<file path="config.mk">
export PLATFORM = asap7
export DESIGN_NAME = load_store_unit
export DESIGN_NICKNAME = d
export VERILOG_FILES = /design/src/rtl/lsu_pkg.sv /design/src/rtl/lsu_align.sv /design/src/rtl/load_store_unit.sv
export SDC_FILE = /design/constraint.sdc
export NUM_CORES = 1
export LEC_CHECK = 0
export BUFFER_PORTS_ARGS = -buffer_cell BUFx2_ASAP7_75t_R
export CORE_ASPECT_RATIO = 0.7
export CORE_MARGIN = 1.2
export CORE_UTILIZATION = 25
export CORNER = TC
export CTS_BUF_LIST = BUFx2_ASAP7_75t_R
export DETAILED_ROUTE_END_ITERATION = 7
export GPL_TIMING_DRIVEN = 0
export SYNTH_ARGS = -nofsm -noshare
export SYNTH_HDL_FRONTEND = slang
export SYNTH_SLANG_ARGS = --single-unit
</file>
<file path="constraint.sdc">
# times in ps, capacitances in fF
create_clock -name clk -period 740 [get_ports clk]
set_input_delay 74 -clock clk [delete_from_list [all_inputs] [get_ports clk]]
set_output_delay 74 -clock clk [all_outputs]
set_load 10 [all_outputs]
</file>
<file path="src/rtl/lsu_pkg.sv">
// Shared definitions for the load/store unit: widths, funct3 codes, FSM states, fault check.
package lsu_pkg;

    localparam int unsigned XLEN = 32;

    localparam logic [2:0] F3_B  = 3'b000;
    localparam logic [2:0] F3_H  = 3'b001;
    localparam logic [2:0] F3_W  = 3'b010;
    localparam logic [2:0] F3_BU = 3'b100;
    localparam logic [2:0] F3_HU = 3'b101;

    typedef enum logic [1:0] {
        IDLE  = 2'd0,
        READ  = 2'd1,
        WRITE = 2'd2,
        RESP  = 2'd3
    } lsu_state_e;

    // True when a request can never touch memory: bad funct3, misaligned, or beyond the array.
    function automatic logic req_faults(input logic            we,
                                        input logic [2:0]      f3,
                                        input logic [XLEN-1:0] addr,
                                        input int unsigned     mem_words);
        logic legal;
        logic misaligned;
        logic out_of_range;
        if (we) begin
            legal = (f3 == F3_B) || (f3 == F3_H) || (f3 == F3_W);
        end else begin
            legal = (f3 == F3_B) || (f3 == F3_H) || (f3 == F3_W) ||
                    (f3 == F3_BU) || (f3 == F3_HU);
        end
        misaligned   = ((f3[1:0] == 2'b01) && addr[0]) ||
                       ((f3[1:0] == 2'b10) && (addr[1:0] != 2'b00));
        out_of_range = {2'b00, addr[XLEN-1:2]} >= XLEN'(mem_words);
        return !legal || misaligned || out_of_range;
    endfunction

endpackage

</file>
<file path="src/rtl/lsu_align.sv">
// Byte-lane logic: load extraction/extension and sub-word store merge into a memory word.
module lsu_align
    import lsu_pkg::*;
(
    input  logic [2:0]      funct3,
    input  logic [1:0]      addr_lo,
    input  logic [XLEN-1:0] word,
    input  logic [15:0]     wdata,
    output logic [XLEN-1:0] load_data_c,
    output logic [XLEN-1:0] store_word_c
);

    logic [4:0]      byte_sh;
    logic [4:0]      half_sh;
    logic [7:0]      byte_val;
    logic [15:0]     half_val;
    logic [XLEN-1:0] byte_mask;
    logic [XLEN-1:0] half_mask;

    // Select the addressed lane, then extend for loads or splice in new data for stores.
    always_comb begin
        byte_sh      = {addr_lo, 3'b000};
        half_sh      = {addr_lo[1], 4'b0000};
        byte_val     = 8'(word >> byte_sh);
        half_val     = 16'(word >> half_sh);
        byte_mask    = XLEN'(32'h0000_00FF) << byte_sh;
        half_mask    = XLEN'(32'h0000_FFFF) << half_sh;
        load_data_c  = '0;
        store_word_c = word;
        case (funct3)
            F3_B: begin
                load_data_c  = {{24{byte_val[7]}}, byte_val};
                store_word_c = (word & ~byte_mask) |
                               ((XLEN'(wdata[7:0]) << byte_sh) & byte_mask);
            end
            F3_H: begin
                load_data_c  = {{16{half_val[15]}}, half_val};
                store_word_c = (word & ~half_mask) |
                               ((XLEN'(wdata) << half_sh) & half_mask);
            end
            F3_W:    load_data_c = word;
            F3_BU:   load_data_c = {24'h00_0000, byte_val};
            F3_HU:   load_data_c = {16'h0000, half_val};
            default: load_data_c = '0;
        endcase
    end

endmodule

</file>
<file path="src/rtl/load_store_unit.sv">
// Data-memory initiator: one request at a time, word accesses, read-modify-write for SB/SH.
module load_store_unit
    import lsu_pkg::*;
#(
    parameter int unsigned MEM_WORDS = 64
) (
    input  logic            clk,
    input  logic            reset,
    input  logic            req_valid,
    output logic            req_ready,
    input  logic            req_we,
    input  logic [2:0]      req_funct3,
    input  logic [XLEN-1:0] req_addr,
    input  logic [XLEN-1:0] req_wdata,
    output logic            rsp_valid,
    output logic [XLEN-1:0] rsp_rdata,
    output logic            rsp_fault,
    output logic [XLEN-1:0] mem_addr,
    output logic [XLEN-1:0] mem_write_data,
    output logic            mem_write,
    output logic            mem_read,
    input  logic [XLEN-1:0] mem_read_data
);

    lsu_state_e      state_q, state_d;
    logic            we_q, we_d;
    logic [2:0]      f3_q, f3_d;
    logic [1:0]      addr_lo_q, addr_lo_d;
    logic [15:0]     wdata_q, wdata_d;

    logic            req_ready_q, req_ready_d;
    logic            rsp_valid_q, rsp_valid_d;
    logic [XLEN-1:0] rsp_rdata_q, rsp_rdata_d;
    logic            rsp_fault_q, rsp_fault_d;
    logic [XLEN-1:0] mem_addr_q, mem_addr_d;
    logic [XLEN-1:0] mem_write_data_q, mem_write_data_d;
    logic            mem_write_q, mem_write_d;
    logic            mem_read_q, mem_read_d;

    logic            req_fault_c;
    logic [XLEN-1:0] word_idx_c;
    logic [XLEN-1:0] load_data_c;
    logic [XLEN-1:0] store_word_c;

    lsu_align u_align (
        .funct3       (f3_q),
        .addr_lo      (addr_lo_q),
        .word         (mem_read_data),
        .wdata        (wdata_q),
        .load_data_c  (load_data_c),
        .store_word_c (store_word_c)
    );

    assign req_ready      = req_ready_q;
    assign rsp_valid      = rsp_valid_q;
    assign rsp_rdata      = rsp_rdata_q;
    assign rsp_fault      = rsp_fault_q;
    assign mem_addr       = mem_addr_q;
    assign mem_write_data = mem_write_data_q;
    assign mem_write      = mem_write_q;
    assign mem_read       = mem_read_q;

    // Next state and next-cycle outputs; outputs are derived from the state being entered.
    always_comb begin
        state_d          = state_q;
        we_d             = we_q;
        f3_d             = f3_q;
        addr_lo_d        = addr_lo_q;
        wdata_d          = wdata_q;
        req_ready_d      = 1'b0;
        rsp_valid_d      = 1'b0;
        rsp_rdata_d      = '0;
        rsp_fault_d      = 1'b0;
        mem_addr_d       = '0;
        mem_write_data_d = '0;
        mem_write_d      = 1'b0;
        mem_read_d       = 1'b0;
        req_fault_c      = req_faults(req_we, req_funct3, req_addr, MEM_WORDS);
        word_idx_c       = {2'b00, req_addr[XLEN-1:2]};

        case (state_q)
            IDLE: begin
                if (req_valid) begin
                    we_d      = req_we;
                    f3_d      = req_funct3;
                    addr_lo_d = req_addr[1:0];
                    wdata_d   = req_wdata[15:0];
                    if (req_fault_c) begin
                        state_d     = RESP;
                        rsp_valid_d = 1'b1;
                        rsp_fault_d = 1'b1;
                    end else if (req_we && (req_funct3 == F3_W)) begin
                        state_d          = WRITE;
                        mem_write_d      = 1'b1;
                        mem_addr_d       = word_idx_c;
                        mem_write_data_d = req_wdata;
                    end else begin
                        state_d    = READ;
                        mem_read_d = 1'b1;
                        mem_addr_d = word_idx_c;
                    end
                end else begin
                    req_ready_d = 1'b1;
                end
            end
            READ: begin
                if (we_q) begin
                    state_d          = WRITE;
                    mem_write_d      = 1'b1;
                    mem_addr_d       = mem_addr_q;
                    mem_write_data_d = store_word_c;
                end else begin
                    state_d     = RESP;
                    rsp_valid_d = 1'b1;
                    rsp_rdata_d = load_data_c;
                end
            end
            WRITE: begin
                state_d     = RESP;
                rsp_valid_d = 1'b1;
            end
            RESP: begin
                state_d     = IDLE;
                req_ready_d = 1'b1;
            end
            default: begin
                state_d     = IDLE;
                req_ready_d = 1'b1;
            end
        endcase
    end

    // State, captured request fields and registered outputs; reset aborts any access.
    always_ff @(posedge clk or negedge reset) begin
        if (!reset) begin
            state_q          <= IDLE;
            we_q             <= 1'b0;
            f3_q             <= 3'b000;
            addr_lo_q        <= 2'b00;
            wdata_q          <= 16'h0000;
            req_ready_q      <= 1'b1;
            rsp_valid_q      <= 1'b0;
            rsp_rdata_q      <= '0;
            rsp_fault_q      <= 1'b0;
            mem_addr_q       <= '0;
            mem_write_data_q <= '0;
            mem_write_q      <= 1'b0;
            mem_read_q       <= 1'b0;
        end else begin
            state_q          <= state_d;
            we_q             <= we_d;
            f3_q             <= f3_d;
            addr_lo_q        <= addr_lo_d;
            wdata_q          <= wdata_d;
            req_ready_q      <= req_ready_d;
            rsp_valid_q      <= rsp_valid_d;
            rsp_rdata_q      <= rsp_rdata_d;
            rsp_fault_q      <= rsp_fault_d;
            mem_addr_q       <= mem_addr_d;
            mem_write_data_q <= mem_write_data_d;
            mem_write_q      <= mem_write_d;
            mem_read_q       <= mem_read_d;
        end
    end

endmodule

</file>
# Yosys cells after proc, flatten, opt, wreduce, memory -nomap -nowiden
# Cells that the tools add are included.
# word_totals
ff_bits,125
in_bits,103
output_inout_bits,101
elab_cells,94
# op_classes
order_cmp,1
eq_ne,15
n_shift,6
n_mux,35
n_bitwise,8
n_reduce_logical,16
# ops
op,n
two-way mux 32 bit,7
one-hot mux 32 bit (2 select lines),3
one-hot mux 32 bit (5 select lines),1
bitwise AND 32 bit,4
inverter 32 bit,2
OR 32 bit,2
two-way mux 30 bit,2
left shift 16 x 5 -> 32 bit,1
"left shift 16 x 5 -> 32 bit, first input constant",1
left shift 8 x 5 -> 32 bit,1
"left shift 8 x 5 -> 32 bit, first input constant",1
>> shifter 32 x 5 -> 16 bit,1
>> shifter 32 x 5 -> 8 bit,1
"greater-or-equal comparator 30 x 7 -> 1 bit, second input constant",1
two-way mux 1 bit,15
"== test 3 bit, second input constant",4
one-hot mux 2 bit (4 select lines),1
logical OR 1 bit,7
"== test 2 bit, second input constant",3
"== test 3 x 1 -> 1 bit, second input constant",2
"== test 3 x 2 -> 1 bit, second input constant",2
zero test 3 bit,2
two-way mux 2 bit,3
"== test 2 x 1 -> 1 bit, second input constant",2
8 further kinds,12

# Longest topological paths before layout
# Gate-level depths: netlist (run 1).
# logic_depth
ltp_word,12
depth_mapped,8
ltp_nobuf,5

# Cells and area by module
# From an unflattened synthesis (run 1), not the netlist that was laid out.
# unflattened
hier_cells,575
area_unflattened_um2,78.892
# modules_own_cells
mod,n_inst,cells_per_inst,area_each_um2,seq_area_each_um2
load_store_unit,1,395,60.769,37.529
lsu_align,1,180,18.123,0.000

# Worst setup path before layout (run 1)
# No wires, ideal clock.
# synth_path
path_type,input-to-reg
from,input port req_addr[19]
to,register mem_write_data_q[21] (netlist: mem_write_data[21])
setup_ps,18.9
arrival_ps,263.0
path_slack_ps,458.1
stages,7
path_buffers,2
cell_sequence,OR4x1 NOR3x1 AND4x1 AND3x1 BUFx3 BUFx4f AO22x2
# synth_via
elab_chain_cells,5
# synth_lines
element,line,source
start: declaration,load_store_unit.sv:13,"input logic [XLEN-1:0] req_addr,"
greater-or-equal comparator 30 x 7 -> 1 bit,lsu_pkg.sv:35,"out_of_range = {2'b00, addr[XLEN-1:2]} >= XLEN'(mem_words);"
logical OR 1 bit,lsu_pkg.sv:36,return !legal || misaligned || out_of_range;
two-way mux 32 bit,load_store_unit.sv:88,if (req_fault_c) begin
two-way mux 32 bit,load_store_unit.sv:83,if (req_valid) begin
one-hot mux 32 bit (2 select lines),load_store_unit.sv:81,case (state_q)
via mem_write_data_d[21],load_store_unit.sv:36,"logic [XLEN-1:0] mem_write_data_q, mem_write_data_d;"
end signal: assignment,load_store_unit.sv:160,mem_write_data_q <= mem_write_data_d;
end: declaration,load_store_unit.sv:36,
# The timed path passes the listed nets, and every way through them passes these cells.
# A chain may end at the register's enable or synchronous reset.

# Worst setup path after layout (run 1)
# layout_path
from,register addr_lo_q[0]
to,register mem_write_data_q[23] (netlist: mem_write_data[23])
# layout_via
elab_chain_cells,7
word_cells_on_any_way,9
# layout_lines
element,line,source
start: declaration,load_store_unit.sv:28,"logic [1:0] addr_lo_q, addr_lo_d;"
start signal: assignment,load_store_unit.sv:153,addr_lo_q <= addr_lo_d;
left shift 8 x 5 -> 32 bit,lsu_align.sv:26,byte_mask = XLEN'(32'h0000_00FF) << byte_sh;
inverter 32 bit,lsu_align.sv:33,store_word_c = (word & ~byte_mask) |
bitwise AND 32 bit,lsu_align.sv:33,
OR 32 bit (*),lsu_align.sv:33,
one-hot mux 32 bit (2 select lines) (*),lsu_align.sv:30,case (funct3)
two-way mux 32 bit (*),load_store_unit.sv:107,if (we_q) begin
one-hot mux 32 bit (2 select lines) (*),load_store_unit.sv:81,
via mem_write_data_d[23],load_store_unit.sv:36,
# The timed path passes the listed nets; every way through them passes the cells marked *.

==> impl_metrics.sql, run 1 <==
INSERT INTO impl_metrics (metric_group, metric, value, unit) VALUES
('power', 'power.static_leakage', '0.07686', 'uW'),
('critical_path', 'end_kind', 'flip-flop', ''),
('logic_synthesis', 'syn-cell-area', '80.15', 'sq um'),
('grt', 'grt_pass1_wl', '3.655', 'mm'),
('timing', 'clock.fmax', '3163', 'MHz'),
('place', 'gp_congestion', '0.5494', ''),
('final_layout', 'most-common-layout-cells', 'BUFx2 (240), DFFASRHQNx1 (99), TIEHIx1 (99)', ''),
('clocking', 'cts_buffer_depth', '2', ''),
('timing', 'fin_worst_skew', '9.681', 'ps'),
('timing', 'hold_viol_final', '0', ''),
('critical_path', 'critical_path.max_stage_delay', '90', 'ps'),
('grt', 'global_route.usage.total', '7.346', '%'),
('critical_path', 'critPathLaunchType', 'flip-flop', ''),
('timing', 'timing.max_slew.rel_slack', '76.01', '%'),
('die', 'boundaryPins', '204', ''),
('clocking', 'clkLatencyLatePin', '77', 'ps'),
('grt', 'overflow', '0', ''),
('place', 'hpwl', '2.081', 'mm'),
('logic_synthesis', 'synth_area_per_cell', '0.1363', 'sq um'),
('logic_synthesis', 'yosysSeqAreaShare', '46.83', '%'),
('detailed_routing', 'ant_nets', '0', ''),
('clocking', 'post_cts_resize_count', '0', ''),
('critical_path', 'worstPathArrival', '390', 'ps'),
('power', 'worst_ir_drop_vdd', '1.915', 'mV'),
('place', 'placed_standard_cell_area', '102.5', 'sq um'),
('detailed_routing', 'drt_pre_antenna_iters', '4', ''),
('clocking', 'postCtsSetupBuffers', '0', ''),
('die', 'area_of_the_core_region', '311.0', 'sq um'),
('final_layout', 'antenna_cells', '0', ''),
('timing', 'timing_max_transition_violations_final', '0', ''),
('timing', 'finalSetupViolCount', '0', ''),
('power', 'post-layout-total-power', '661.5', 'uW'),
('detailed_routing', 'avgRoutedWirePerCell', '2.509', 'um'),
('timing', 'period_needed', '316.2', 'ps'),
('final_layout', 'post_route_cells_drive_above_1_share', '42.73', '%'),
('critical_path', 'cp_slowest_cell', 'DFFASRHQNx1', ''),
('final_layout', 'final_nets', '1006', ''),
('clocking', 'cts_buffers', '9', ''),
('clocking', 'cts_max_level', '3', ''),
('final_layout', 'fillerInstances', '1534', ''),
('detailed_routing', 'drt_first_iter_violations', '157', ''),
('final_layout', 'stdcell_area', '103.8', 'sq um'),
('final_layout', 'area_growth_syn_to_layout', '29.54', '%'),
('clocking', 'tritoncts', 'built', ''),
('grt', 'first_global_vias', '6037', ''),
('timing', 'timing.setup.tns', '0', 'ps'),
('timing', 'worst_pin_slew', '76.77', 'ps'),
('power', 'power_per_cell_area', '6371', 'nW/um^2'),
('grt', 'largest_net_degree_at_the_start_of_global_routing', '44', ''),
('die', 'die_x', '23.80', 'um'),
('critical_path', 'path_max_fanout', '10', ''),
('place', 'count_of_port_buffers_added_during_placement', '177', ''),
('detailed_routing', 'drt_wl_total', '2.549', 'mm'),
('logic_synthesis', 'ys_seq_elements', '99', ''),
('detailed_routing', 'drc_violations_left', '0', ''),
('timing', 'period_share', '42.73', '%'),
('clocking', 'clockRootBuffer', 'BUFx2', ''),
('critical_path', 'worst_setup_path_type', 'reg2reg', ''),
('timing', 'fin_hold_ws', '8.087', 'ps'),
('logic_synthesis', 'netlist_instances', '588', ''),
('timing', 'post-route-worst-setup-slack', '423.8', 'ps'),
('detailed_routing', 'route.vias.total', '6758', ''),
('clocking', 'clkSinkCount', '99', ''),
('run', 'max_cap_viol_count', '0', ''),
('worst_hold_path', 'min_path_type', 'in2reg', ''),
('die', 'start_util', '25.77', '%'),
('detailed_routing', 'route.detailed.vias_per_inst', '6.652', ''),
('critical_path', 'critical_path.cell_chain', 'INVx1, AO211x2, BUFx2, NOR2x1, AO21x1, AO22x2', ''),
('logic_synthesis', 'synth.distinct_cells', '28', ''),
('status', 'outcome', 'completed', ''),
('final_layout', 'layout.cells.most_common', 'BUFx2', ''),
('logic_synthesis', 'yosys_warnings', '1', ''),
('die', 'die_height', '17.38', 'um'),
('die', 'die_area', '413.6', 'sq um'),
('critical_path', 'required', '814', 'ps'),
('timing', 'grt_setup_unrepaired', 'no', ''),
('place', 'pre_cts_slack', '403.1', 'ps'),
('clocking', 'clkSlewWorstSetupHoldPaths', '53', 'ps'),
('die', 'floorplan.rows', '54', '');
state kept, by name (all words and copies together), names as in the netlist:
name            count
we_q                1
rsp_valid           1
wdata_q            16
addr_lo_q           2
state_q             2
mem_write           1
req_ready           1
rsp_fault           1
mem_write_data     32
f3_q                3
rsp_rdata          32
mem_read            1
mem_addr            6
per-stage QoR:
| step | std cells | utilization, % |
|---|---|---|
| after global routing | 1016 | 33.38 |
| after floorplan | 711 | - |
| after global placement | 996 | 32.66 |
| after detailed placement | 998 | 32.95 |
| after CTS | 1015 | 33.36 |
| final | 1016 | 33.38 |
cells by family (layout without fill, tap and decap cells):
| logic type | after synthesis | count (layout) | synth area share, % |
|---|---|---|---|
| other | 2 | 125 | 0.1092 |
| flip-flops | 99 | 99 | 46.83 |
| buffers and inverters | 161 | 358 | 11.39 |
| AO/OA/AOI/OAI | 192 | 192 | 26.47 |
| AND/OR/NAND/NOR | 134 | 134 | 15.21 |
synthesized netlist by cell type, drive strengths merged:
master / count / area share, %
DFFASRHQN: 99 / 47
INV: 97 / 5.3
AO21: 78 / 8.5
BUF: 64 / 6.1
AND2: 60 / 6.6
AO22: 39 / 6.7
NOR2: 36 / 3.9
OA21: 30 / 3.8
AO32: 23 / 3.3
AND3: 13 / 1.4
OA211: 9 / 1.3
AO221: 8 / 1.5
OR4: 7 / 0.89
NAND2: 6 / 0.65
OR2: 5 / 0.55
AO211: 3 / 0.87
NAND3: 3 / 0.60
OR3: 2 / 0.22
AND4: 1 / 0.13
AOI221: 1 / 0.25
NOR3: 1 / 0.20
OAI21: 1 / 0.15
TIEHI: 1 / 0.055
TIELO: 1 / 0.055
what timing repair did:
action,in CTS,in global routing
endpoints found under the hold margin,14,5
hold buffers,1,1
setup endpoints to repair,0,0
worst max-delay path, delay by kind of cell, from the launching register on:
family | cells | cell delay, ps
buffers and inverters | 2 | 93
flip-flops | 1 | 90
AND/OR/NAND/NOR | 1 | 15
AO/OA/AOI/OAI | 3 | 114
where the power goes:
part           switching (uW)  internal (uW)
Combinational             245            155
Sequential               25.7            163
Clock                    55.6           16.6
Total                     327            335
metal layers:
| metal | vias up | GRT usage, % | wire length [um] |
|---|---|---|---|
| M4 | 151 | 4.310 | 354 |
| M5 | 2 | 3.498 | 198 |
| M1 | 2451 | - | - |
| M6 | 0 | 0 | 8 |
| M7 | - | 0 | 0 |
| M3 | 508 | 11.61 | 976 |
| M2 | 3646 | 17.34 | 1011 |
area by class of cell:
class                           instances  area (sq um)  share of cell area, %
Buffer                                 64         4.884                  4.704
Clock inverter                          7        0.5540                 0.5336
Tie cell                              125         5.468                  5.266
Sequential cell                        99         37.53                  36.15
Timing Repair Buffer                  181         13.94                  13.43
Clock buffer                            9        0.6561                 0.6319
Inverter                               97         4.243                  4.087
Tap cell                              108         3.149                  3.033
Multi-Input combinational cell        326         33.40                  32.17
worst paths after layout:
| path | start | endpoint | slack [ps] | cells past startpoint |
|---|---|---|---|---|
| max | addr_lo_q[0]$_DFFE_PN0P_ | mem_write_data[23]$_DFF_PN0_ | 424 | 6 |
| min | req_addr[5] | mem_addr[3]$_DFFE_PN0P_ | 8 | 2 |
| max reg2reg | addr_lo_q[0]$_DFFE_PN0P_ | mem_write_data[23]$_DFF_PN0_ | 424 | 6 |
| min reg2reg | mem_addr[0]$_DFFE_PN0P_ | mem_addr[0]$_DFFE_PN0P_ | 66 | 2 |
| max in group asynchronous | reset | req_ready$_DFF_PN1_ | 583 | 5 |
| min in group asynchronous | reset | mem_write_data[21]$_DFF_PN0_ | 19 | 3 |
No activity file was read; power rests on OpenSTA's default activity.
==> inputs of run 2 (changes only) <==
clock period = 295 ps   (was 740 ps; I/O delays follow)
==> impl_metrics.sql, run 2 (same netlist as run 1, synthesis figures left out) <==
INSERT INTO impl_metrics (metric_group, metric, value, unit) VALUES
('status', 'outcome', 'completed', ''),
('detailed_routing', 'route.vias.total', '7457', ''),
('detailed_routing', 'drt_pre_antenna_iters', '4', ''),
('die', 'start_util', '25.77', '%'),
('final_layout', 'final_nets', '1166', ''),
('critical_path', 'critical_path.max_stage_delay', '69', 'ps'),
('grt', 'first_global_vias', '6762', ''),
('detailed_routing', 'drc_violations_left', '0', ''),
('place', 'gp_congestion', '0.5494', ''),
('clocking', 'tritoncts', 'built', ''),
('die', 'area_of_the_core_region', '311.0', 'sq um'),
('clocking', 'cts_buffers', '9', ''),
('clocking', 'clkSlewWorstSetupHoldPaths', '54', 'ps'),
('final_layout', 'area_growth_syn_to_layout', '44.21', '%'),
('place', 'hpwl', '2.081', 'mm'),
('critical_path', 'worst_setup_path_type', 'reg2reg', ''),
('critical_path', 'critical_path.n_buffers_inverters', '3', ''),
('critical_path', 'cpMostUsedCell', 'BUFx2', ''),
('clocking', 'cts_max_level', '3', ''),
('timing', 'timing.max_slew.rel_slack', '76.58', '%'),
('detailed_routing', 'route.detailed.vias_per_inst', '6.341', ''),
('critical_path', 'cp_slowest_cell', 'DFFASRHQNx1', ''),
('die', 'die_height', '17.38', 'um'),
('clocking', 'cts_buffer_depth', '2', ''),
('power', 'power.static_leakage', '0.08867', 'uW'),
('critical_path', 'path_max_fanout', '10', ''),
('grt', 'largest_net_degree_at_the_start_of_global_routing', '44', ''),
('detailed_routing', 'avgRoutedWirePerCell', '2.257', 'um'),
('timing', 'clock.fmax', '3574', 'MHz'),
('grt', 'overflow', '0', ''),
('die', 'die_area', '413.6', 'sq um'),
('grt', 'grt_pass1_wl', '3.890', 'mm'),
('die', 'die_x', '23.80', 'um'),
('critical_path', 'worstPathArrival', '355', 'ps'),
('timing', 'timing_max_transition_violations_final', '0', ''),
('clocking', 'clockRootBuffer', 'BUFx2', ''),
('power', 'power_per_cell_area', '14740', 'nW/um^2'),
('final_layout', 'antenna_cells', '0', ''),
('timing', 'period_share', '94.84', '%'),
('place', 'pre_cts_slack', '-9.477', 'ps'),
('critical_path', 'critPathLaunchType', 'flip-flop', ''),
('timing', 'finalSetupViolCount', '0', ''),
('timing', 'worst_pin_slew', '74.93', 'ps'),
('timing', 'period_needed', '279.8', 'ps'),
('run', 'max_cap_viol_count', '0', ''),
('final_layout', 'layout.cells.most_common', 'BUFx2', ''),
('timing', 'fin_hold_ws', '5.667', 'ps'),
('worst_hold_path', 'min_path_type', 'in2reg', ''),
('final_layout', 'post_route_cells_drive_above_1_share', '51.59', '%'),
('critical_path', 'end_kind', 'flip-flop', ''),
('detailed_routing', 'drt_first_iter_violations', '128', ''),
('die', 'floorplan.rows', '54', ''),
('final_layout', 'layout.cells.non_filler', '1176', ''),
('die', 'boundaryPins', '204', ''),
('final_layout', 'most-common-layout-cells', 'BUFx2 (399), DFFASRHQNx1 (99), TIEHIx1 (99)', ''),
('critical_path', 'critical_path.cell_chain', 'BUFx3, BUFx2, AO21x2, AO32x1, AO21x1, AO22x2, BUFx2', ''),
('clocking', 'clkLatencyLatePin', '78', 'ps'),
('detailed_routing', 'drt_wl_total', '2.654', 'mm'),
('place', 'count_of_port_buffers_added_during_placement', '177', ''),
('critical_path', 'required', '370', 'ps'),
('timing', 'hold_viol_final', '0', ''),
('timing', 'grt_setup_unrepaired', 'no', ''),
('timing', 'fin_worst_skew', '10.11', 'ps'),
('detailed_routing', 'ant_nets', '0', ''),
('power', 'worst_ir_drop_vdd', '4.572', 'mV'),
('power', 'post-layout-total-power', '1703', 'uW'),
('critical_path', 'cpLargestDelayFamily', 'compound AO/OA/AOI/OAI gates', ''),
('timing', 'post-route-worst-setup-slack', '15.21', 'ps'),
('clocking', 'clkSinkCount', '99', ''),
('place', 'dp.cells', '998', ''),
('grt', 'global_route.usage.total', '7.683', '%');
[run 2: cell types whose count changed in the layout (fill, tap and decap cells not counted)]
cell    previous run  this run
BUFx4f             2         3
AO21x2             0         2
INVx1             97        96
INVx2              3         4
AO21x1            78        76
BUFx2            240       399
[run 2: path summary, 6_finish.rpt]
kind / start / end / slack [ps] / cells after the start
worst max-delay path: addr_lo_q[1]$_DFFE_PN0P_ / mem_write_data[30]$_DFF_PN0_ / 15 / 7
worst min-delay path: req_valid / wdata_q[7]$_DFFE_PN0P_ / 6 / 4
worst max register to register: addr_lo_q[1]$_DFFE_PN0P_ / mem_write_data[30]$_DFF_PN0_ / 15 / 7
worst min register to register: state_q[0]$_DFFE_PN0P_ / req_ready$_DFF_PN1_ / 69 / 1
max in group asynchronous: reset / req_ready$_DFF_PN1_ / 132 / 7
min in group asynchronous: reset / mem_write_data[30]$_DFF_PN0_ / 12 / 5
[run 2: worst reg2reg max path, delay by kind of cell, from the launching register on]
family / cells / stage delay [ps]
AOI/OAI and AO/OA: 4 / 126
DFF: 1 / 69
buffers and inverters: 3 / 86
[run 2: where the power goes]
group / total, uW / internal [uW] / switching, uW
clock: 181 / 41.5 / 140
combinational: 1050 / 421 / 629
sequential: 472 / 409 / 62.6
[run 2: final cells by class]
class,count,area [sq um]
flip-flops and latches,99,37.53
clock buffers,9,0.6561
plain buffers,62,4.753
tie cells,125,5.468
multi-input cells,326,33.43
fillers,1580,195.4
inverters,97,4.257
well taps,108,3.149
repair buffers,343,25.78
clock inverters,7,0.5540
[run 2: what timing repair did]
item                                    CTS  global route
gates resized for setup                   1             3
endpoints found under the setup margin   16            16
setup buffers                             0             2
hold buffers                            150            12
endpoints found under the hold margin   152            12
[run 2: layer usage]
metal | GRT usage (%) | wire length, um | vias up
M1 | - | - | 2771
M2 | 18.45 | 1068 | 3976
M3 | 13.51 | 1120 | 570
M4 | 3.430 | 320 | 140
M5 | 2.573 | 145 | 0
M6 | 0 | 0 | 0
M7 | 0 | 0 | -
[run 2: stage by stage]
step	util, %	TNS, ps	cell area (sq um)
3_3_place_gp	32.66	-32.87	101.6
2_1_floorplan	-	0	85.53
5_1_grt	37.16	0	115.6
6_report	37.16	0	115.6
4_1_cts	36.86	0	114.6
3_5_place_dp	32.95	-41.30	102.5
==> inputs of run 3 (changes only) <==
CAP_MARGIN = 40   (was unset)
clock period = 320 ps   (was 295 ps; I/O delays follow)
==> impl_metrics.sql, run 3 (same netlist as run 1, synthesis figures left out) <==
INSERT INTO impl_metrics (metric_group, metric, value, unit) VALUES
('final_layout', 'post_route_cells_drive_above_1_share', '50.90', '%'),
('clocking', 'cts_buffer_depth', '2', ''),
('grt', 'first_global_vias', '6716', ''),
('detailed_routing', 'drt_first_iter_violations', '150', ''),
('detailed_routing', 'avgRoutedWirePerCell', '2.273', 'um'),
('place', 'hpwl', '2.081', 'mm'),
('timing', 'grt_setup_unrepaired', 'no', ''),
('timing', 'timing_max_transition_violations_final', '0', ''),
('clocking', 'cts_max_level', '3', ''),
('detailed_routing', 'route.vias.total', '7427', ''),
('final_layout', 'layout.cells.most_common', 'BUFx2', ''),
('place', 'count_of_port_buffers_added_during_placement', '177', ''),
('power', 'power_per_cell_area', '13640', 'nW/um^2'),
('timing', 'hold_viol_final', '0', ''),
('die', 'start_util', '25.77', '%'),
('place', 'placed_standard_cell_area', '102.5', 'sq um'),
('clocking', 'clkSinkCount', '99', ''),
('die', 'die_x', '23.80', 'um'),
('clocking', 'clkSlewWorstSetupHoldPaths', '47', 'ps'),
('critical_path', 'critPathLaunchType', 'flip-flop', ''),
('timing', 'period_needed', '297.5', 'ps'),
('clocking', 'postCtsSetupBuffers', '0', ''),
('grt', 'overflow', '0', ''),
('clocking', 'tritoncts', 'built', ''),
('final_layout', 'fillerInstances', '1573', ''),
('detailed_routing', 'ant_nets', '0', ''),
('detailed_routing', 'wl_m3', '1.124', 'mm'),
('grt', 'global_route.usage.total', '7.658', '%'),
('clocking', 'clockRootBuffer', 'BUFx2', ''),
('status', 'outcome', 'completed', ''),
('die', 'boundaryPins', '204', ''),
('detailed_routing', 'drt_pre_antenna_iters', '4', ''),
('die', 'floorplan.rows', '54', ''),
('detailed_routing', 'route.detailed.vias_per_inst', '6.375', ''),
('timing', 'period_share', '92.96', '%'),
('die', 'die_height', '17.38', 'um'),
('final_layout', 'final_nets', '1155', ''),
('clocking', 'cts_buffers', '9', ''),
('grt', 'largest_net_degree_at_the_start_of_global_routing', '44', ''),
('final_layout', 'antenna_cells', '0', ''),
('final_layout', 'most-common-layout-cells', 'BUFx2 (389), DFFASRHQNx1 (99), TIEHIx1 (99)', ''),
('detailed_routing', 'drc_violations_left', '0', ''),
('power', 'power.static_leakage', '0.08786', 'uW'),
('timing', 'worst_pin_slew', '77.07', 'ps'),
('timing', 'timing.setup.tns', '0', 'ps'),
('grt', 'grt_pass1_wl', '3.870', 'mm'),
('place', 'gp_congestion', '0.5494', ''),
('critical_path', 'required', '394', 'ps'),
('timing', 'finalSetupViolCount', '0', ''),
('timing', 'fin_worst_skew', '9.551', 'ps'),
('clocking', 'clkLatencyLatePin', '77', 'ps'),
('critical_path', 'worst_setup_path_type', 'reg2reg', ''),
('die', 'die_area', '413.6', 'sq um'),
('timing', 'clock.fmax', '3362', 'MHz'),
('run', 'max_cap_viol_count', '0', ''),
('critical_path', 'path_max_fanout', '10', ''),
('final_layout', 'stdcell_area', '114.7', 'sq um'),
('die', 'area_of_the_core_region', '311.0', 'sq um'),
('critical_path', 'worstPathArrival', '371', 'ps'),
('detailed_routing', 'drt_wl_total', '2.648', 'mm'),
('worst_hold_path', 'min_path_type', 'in2reg', ''),
('detailed_routing', 'm2Wirelength', '1.050', 'mm'),
('timing', 'fin_hold_ws', '7.448', 'ps'),
('critical_path', 'end_kind', 'flip-flop', ''),
('power', 'worst_ir_drop_vdd', '4.233', 'mV'),
('timing', 'timing.max_slew.rel_slack', '75.92', '%'),
('final_layout', 'area_growth_syn_to_layout', '43.12', '%'),
('detailed_routing', 'route.m4.wl', '328', 'um');
## run 3: cell types whose count changed in the layout (fill, tap and decap cells not counted)
cell	previous run	this run
BUFx2	399	389
AO21x1	76	78
BUFx4f	3	2
AO21x2	2	0
## run 3: path summary, 6_finish.rpt
kind,end,slack (ps),startpoint,cells after the start
max in group asynchronous,req_ready$_DFF_PN1_,211,reset,6
min in group asynchronous,rsp_rdata[20]$_DFF_PN0_,12,reset,5
max,mem_write_data[23]$_DFF_PN0_,23,addr_lo_q[0]$_DFFE_PN0P_,6
min,addr_lo_q[0]$_DFFE_PN0P_,7,req_addr[0],4
min reg2reg,req_ready$_DFF_PN1_,68,state_q[0]$_DFFE_PN0P_,1
max reg2reg,mem_write_data[23]$_DFF_PN0_,23,addr_lo_q[0]$_DFFE_PN0P_,6
## run 3: metal layers
layer | GRT usage, % | part of all wire [%] | vias to the layer above
M7 | 0 | 0 | -
M6 | 0 | 0 | 0
M5 | 2.573 | 5.4 | 0
M4 | 3.486 | 12 | 146
M3 | 13.44 | 42 | 565
M2 | 18.35 | 40 | 3967
M1 | - | - | 2749
## run 3: critical path, stage by stage (launching register included)
cell	delay [ps]
DFFASRHQNx1	93
INVx2	37
AO211x2	54
BUFx2	41
NOR2x1	15
AO21x1	25
AO22x2	26
## run 3: timing repair
action,in CTS,in global routing
hold buffers,141,10
resized for setup,0,1
hold endpoints to repair,152,11
setup endpoints to repair,0,7
## run 3: cell type report
| class | instances | area [sq um] | area share, % |
|---|---|---|---|
| sequential | 99 | 37.53 | 32.72 |
| multi-input combinational | 326 | 33.40 | 29.12 |
| timing repair buffer | 330 | 24.80 | 21.62 |
| tie | 125 | 5.468 | 4.767 |
| buffer | 64 | 4.884 | 4.258 |
| inverter | 97 | 4.257 | 3.712 |
| tap | 108 | 3.149 | 2.746 |
| clock buffer | 9 | 0.6561 | 0.5720 |
| clock inverter | 7 | 0.5540 | 0.4830 |
## run 3: report_power, final
group          leakage (uW)  internal [uW]  switching (uW)  total [uW]
logic                0.0718            384             576         959
clock network       0.00123           38.3             129         167
registers            0.0148            377            60.1         437
## run 3: per-stage QoR
stage	power [uW]	util, %	cells	worst slack (ps)
after global routing	1622	36.88	1165	13.75
final	1564	36.88	1165	22.53
after detailed placement	1367	32.95	998	15.52
after floorplan	1178	-	711	51.99
after CTS	1564	36.64	1155	10.09
after global placement	1360	32.66	996	16.57
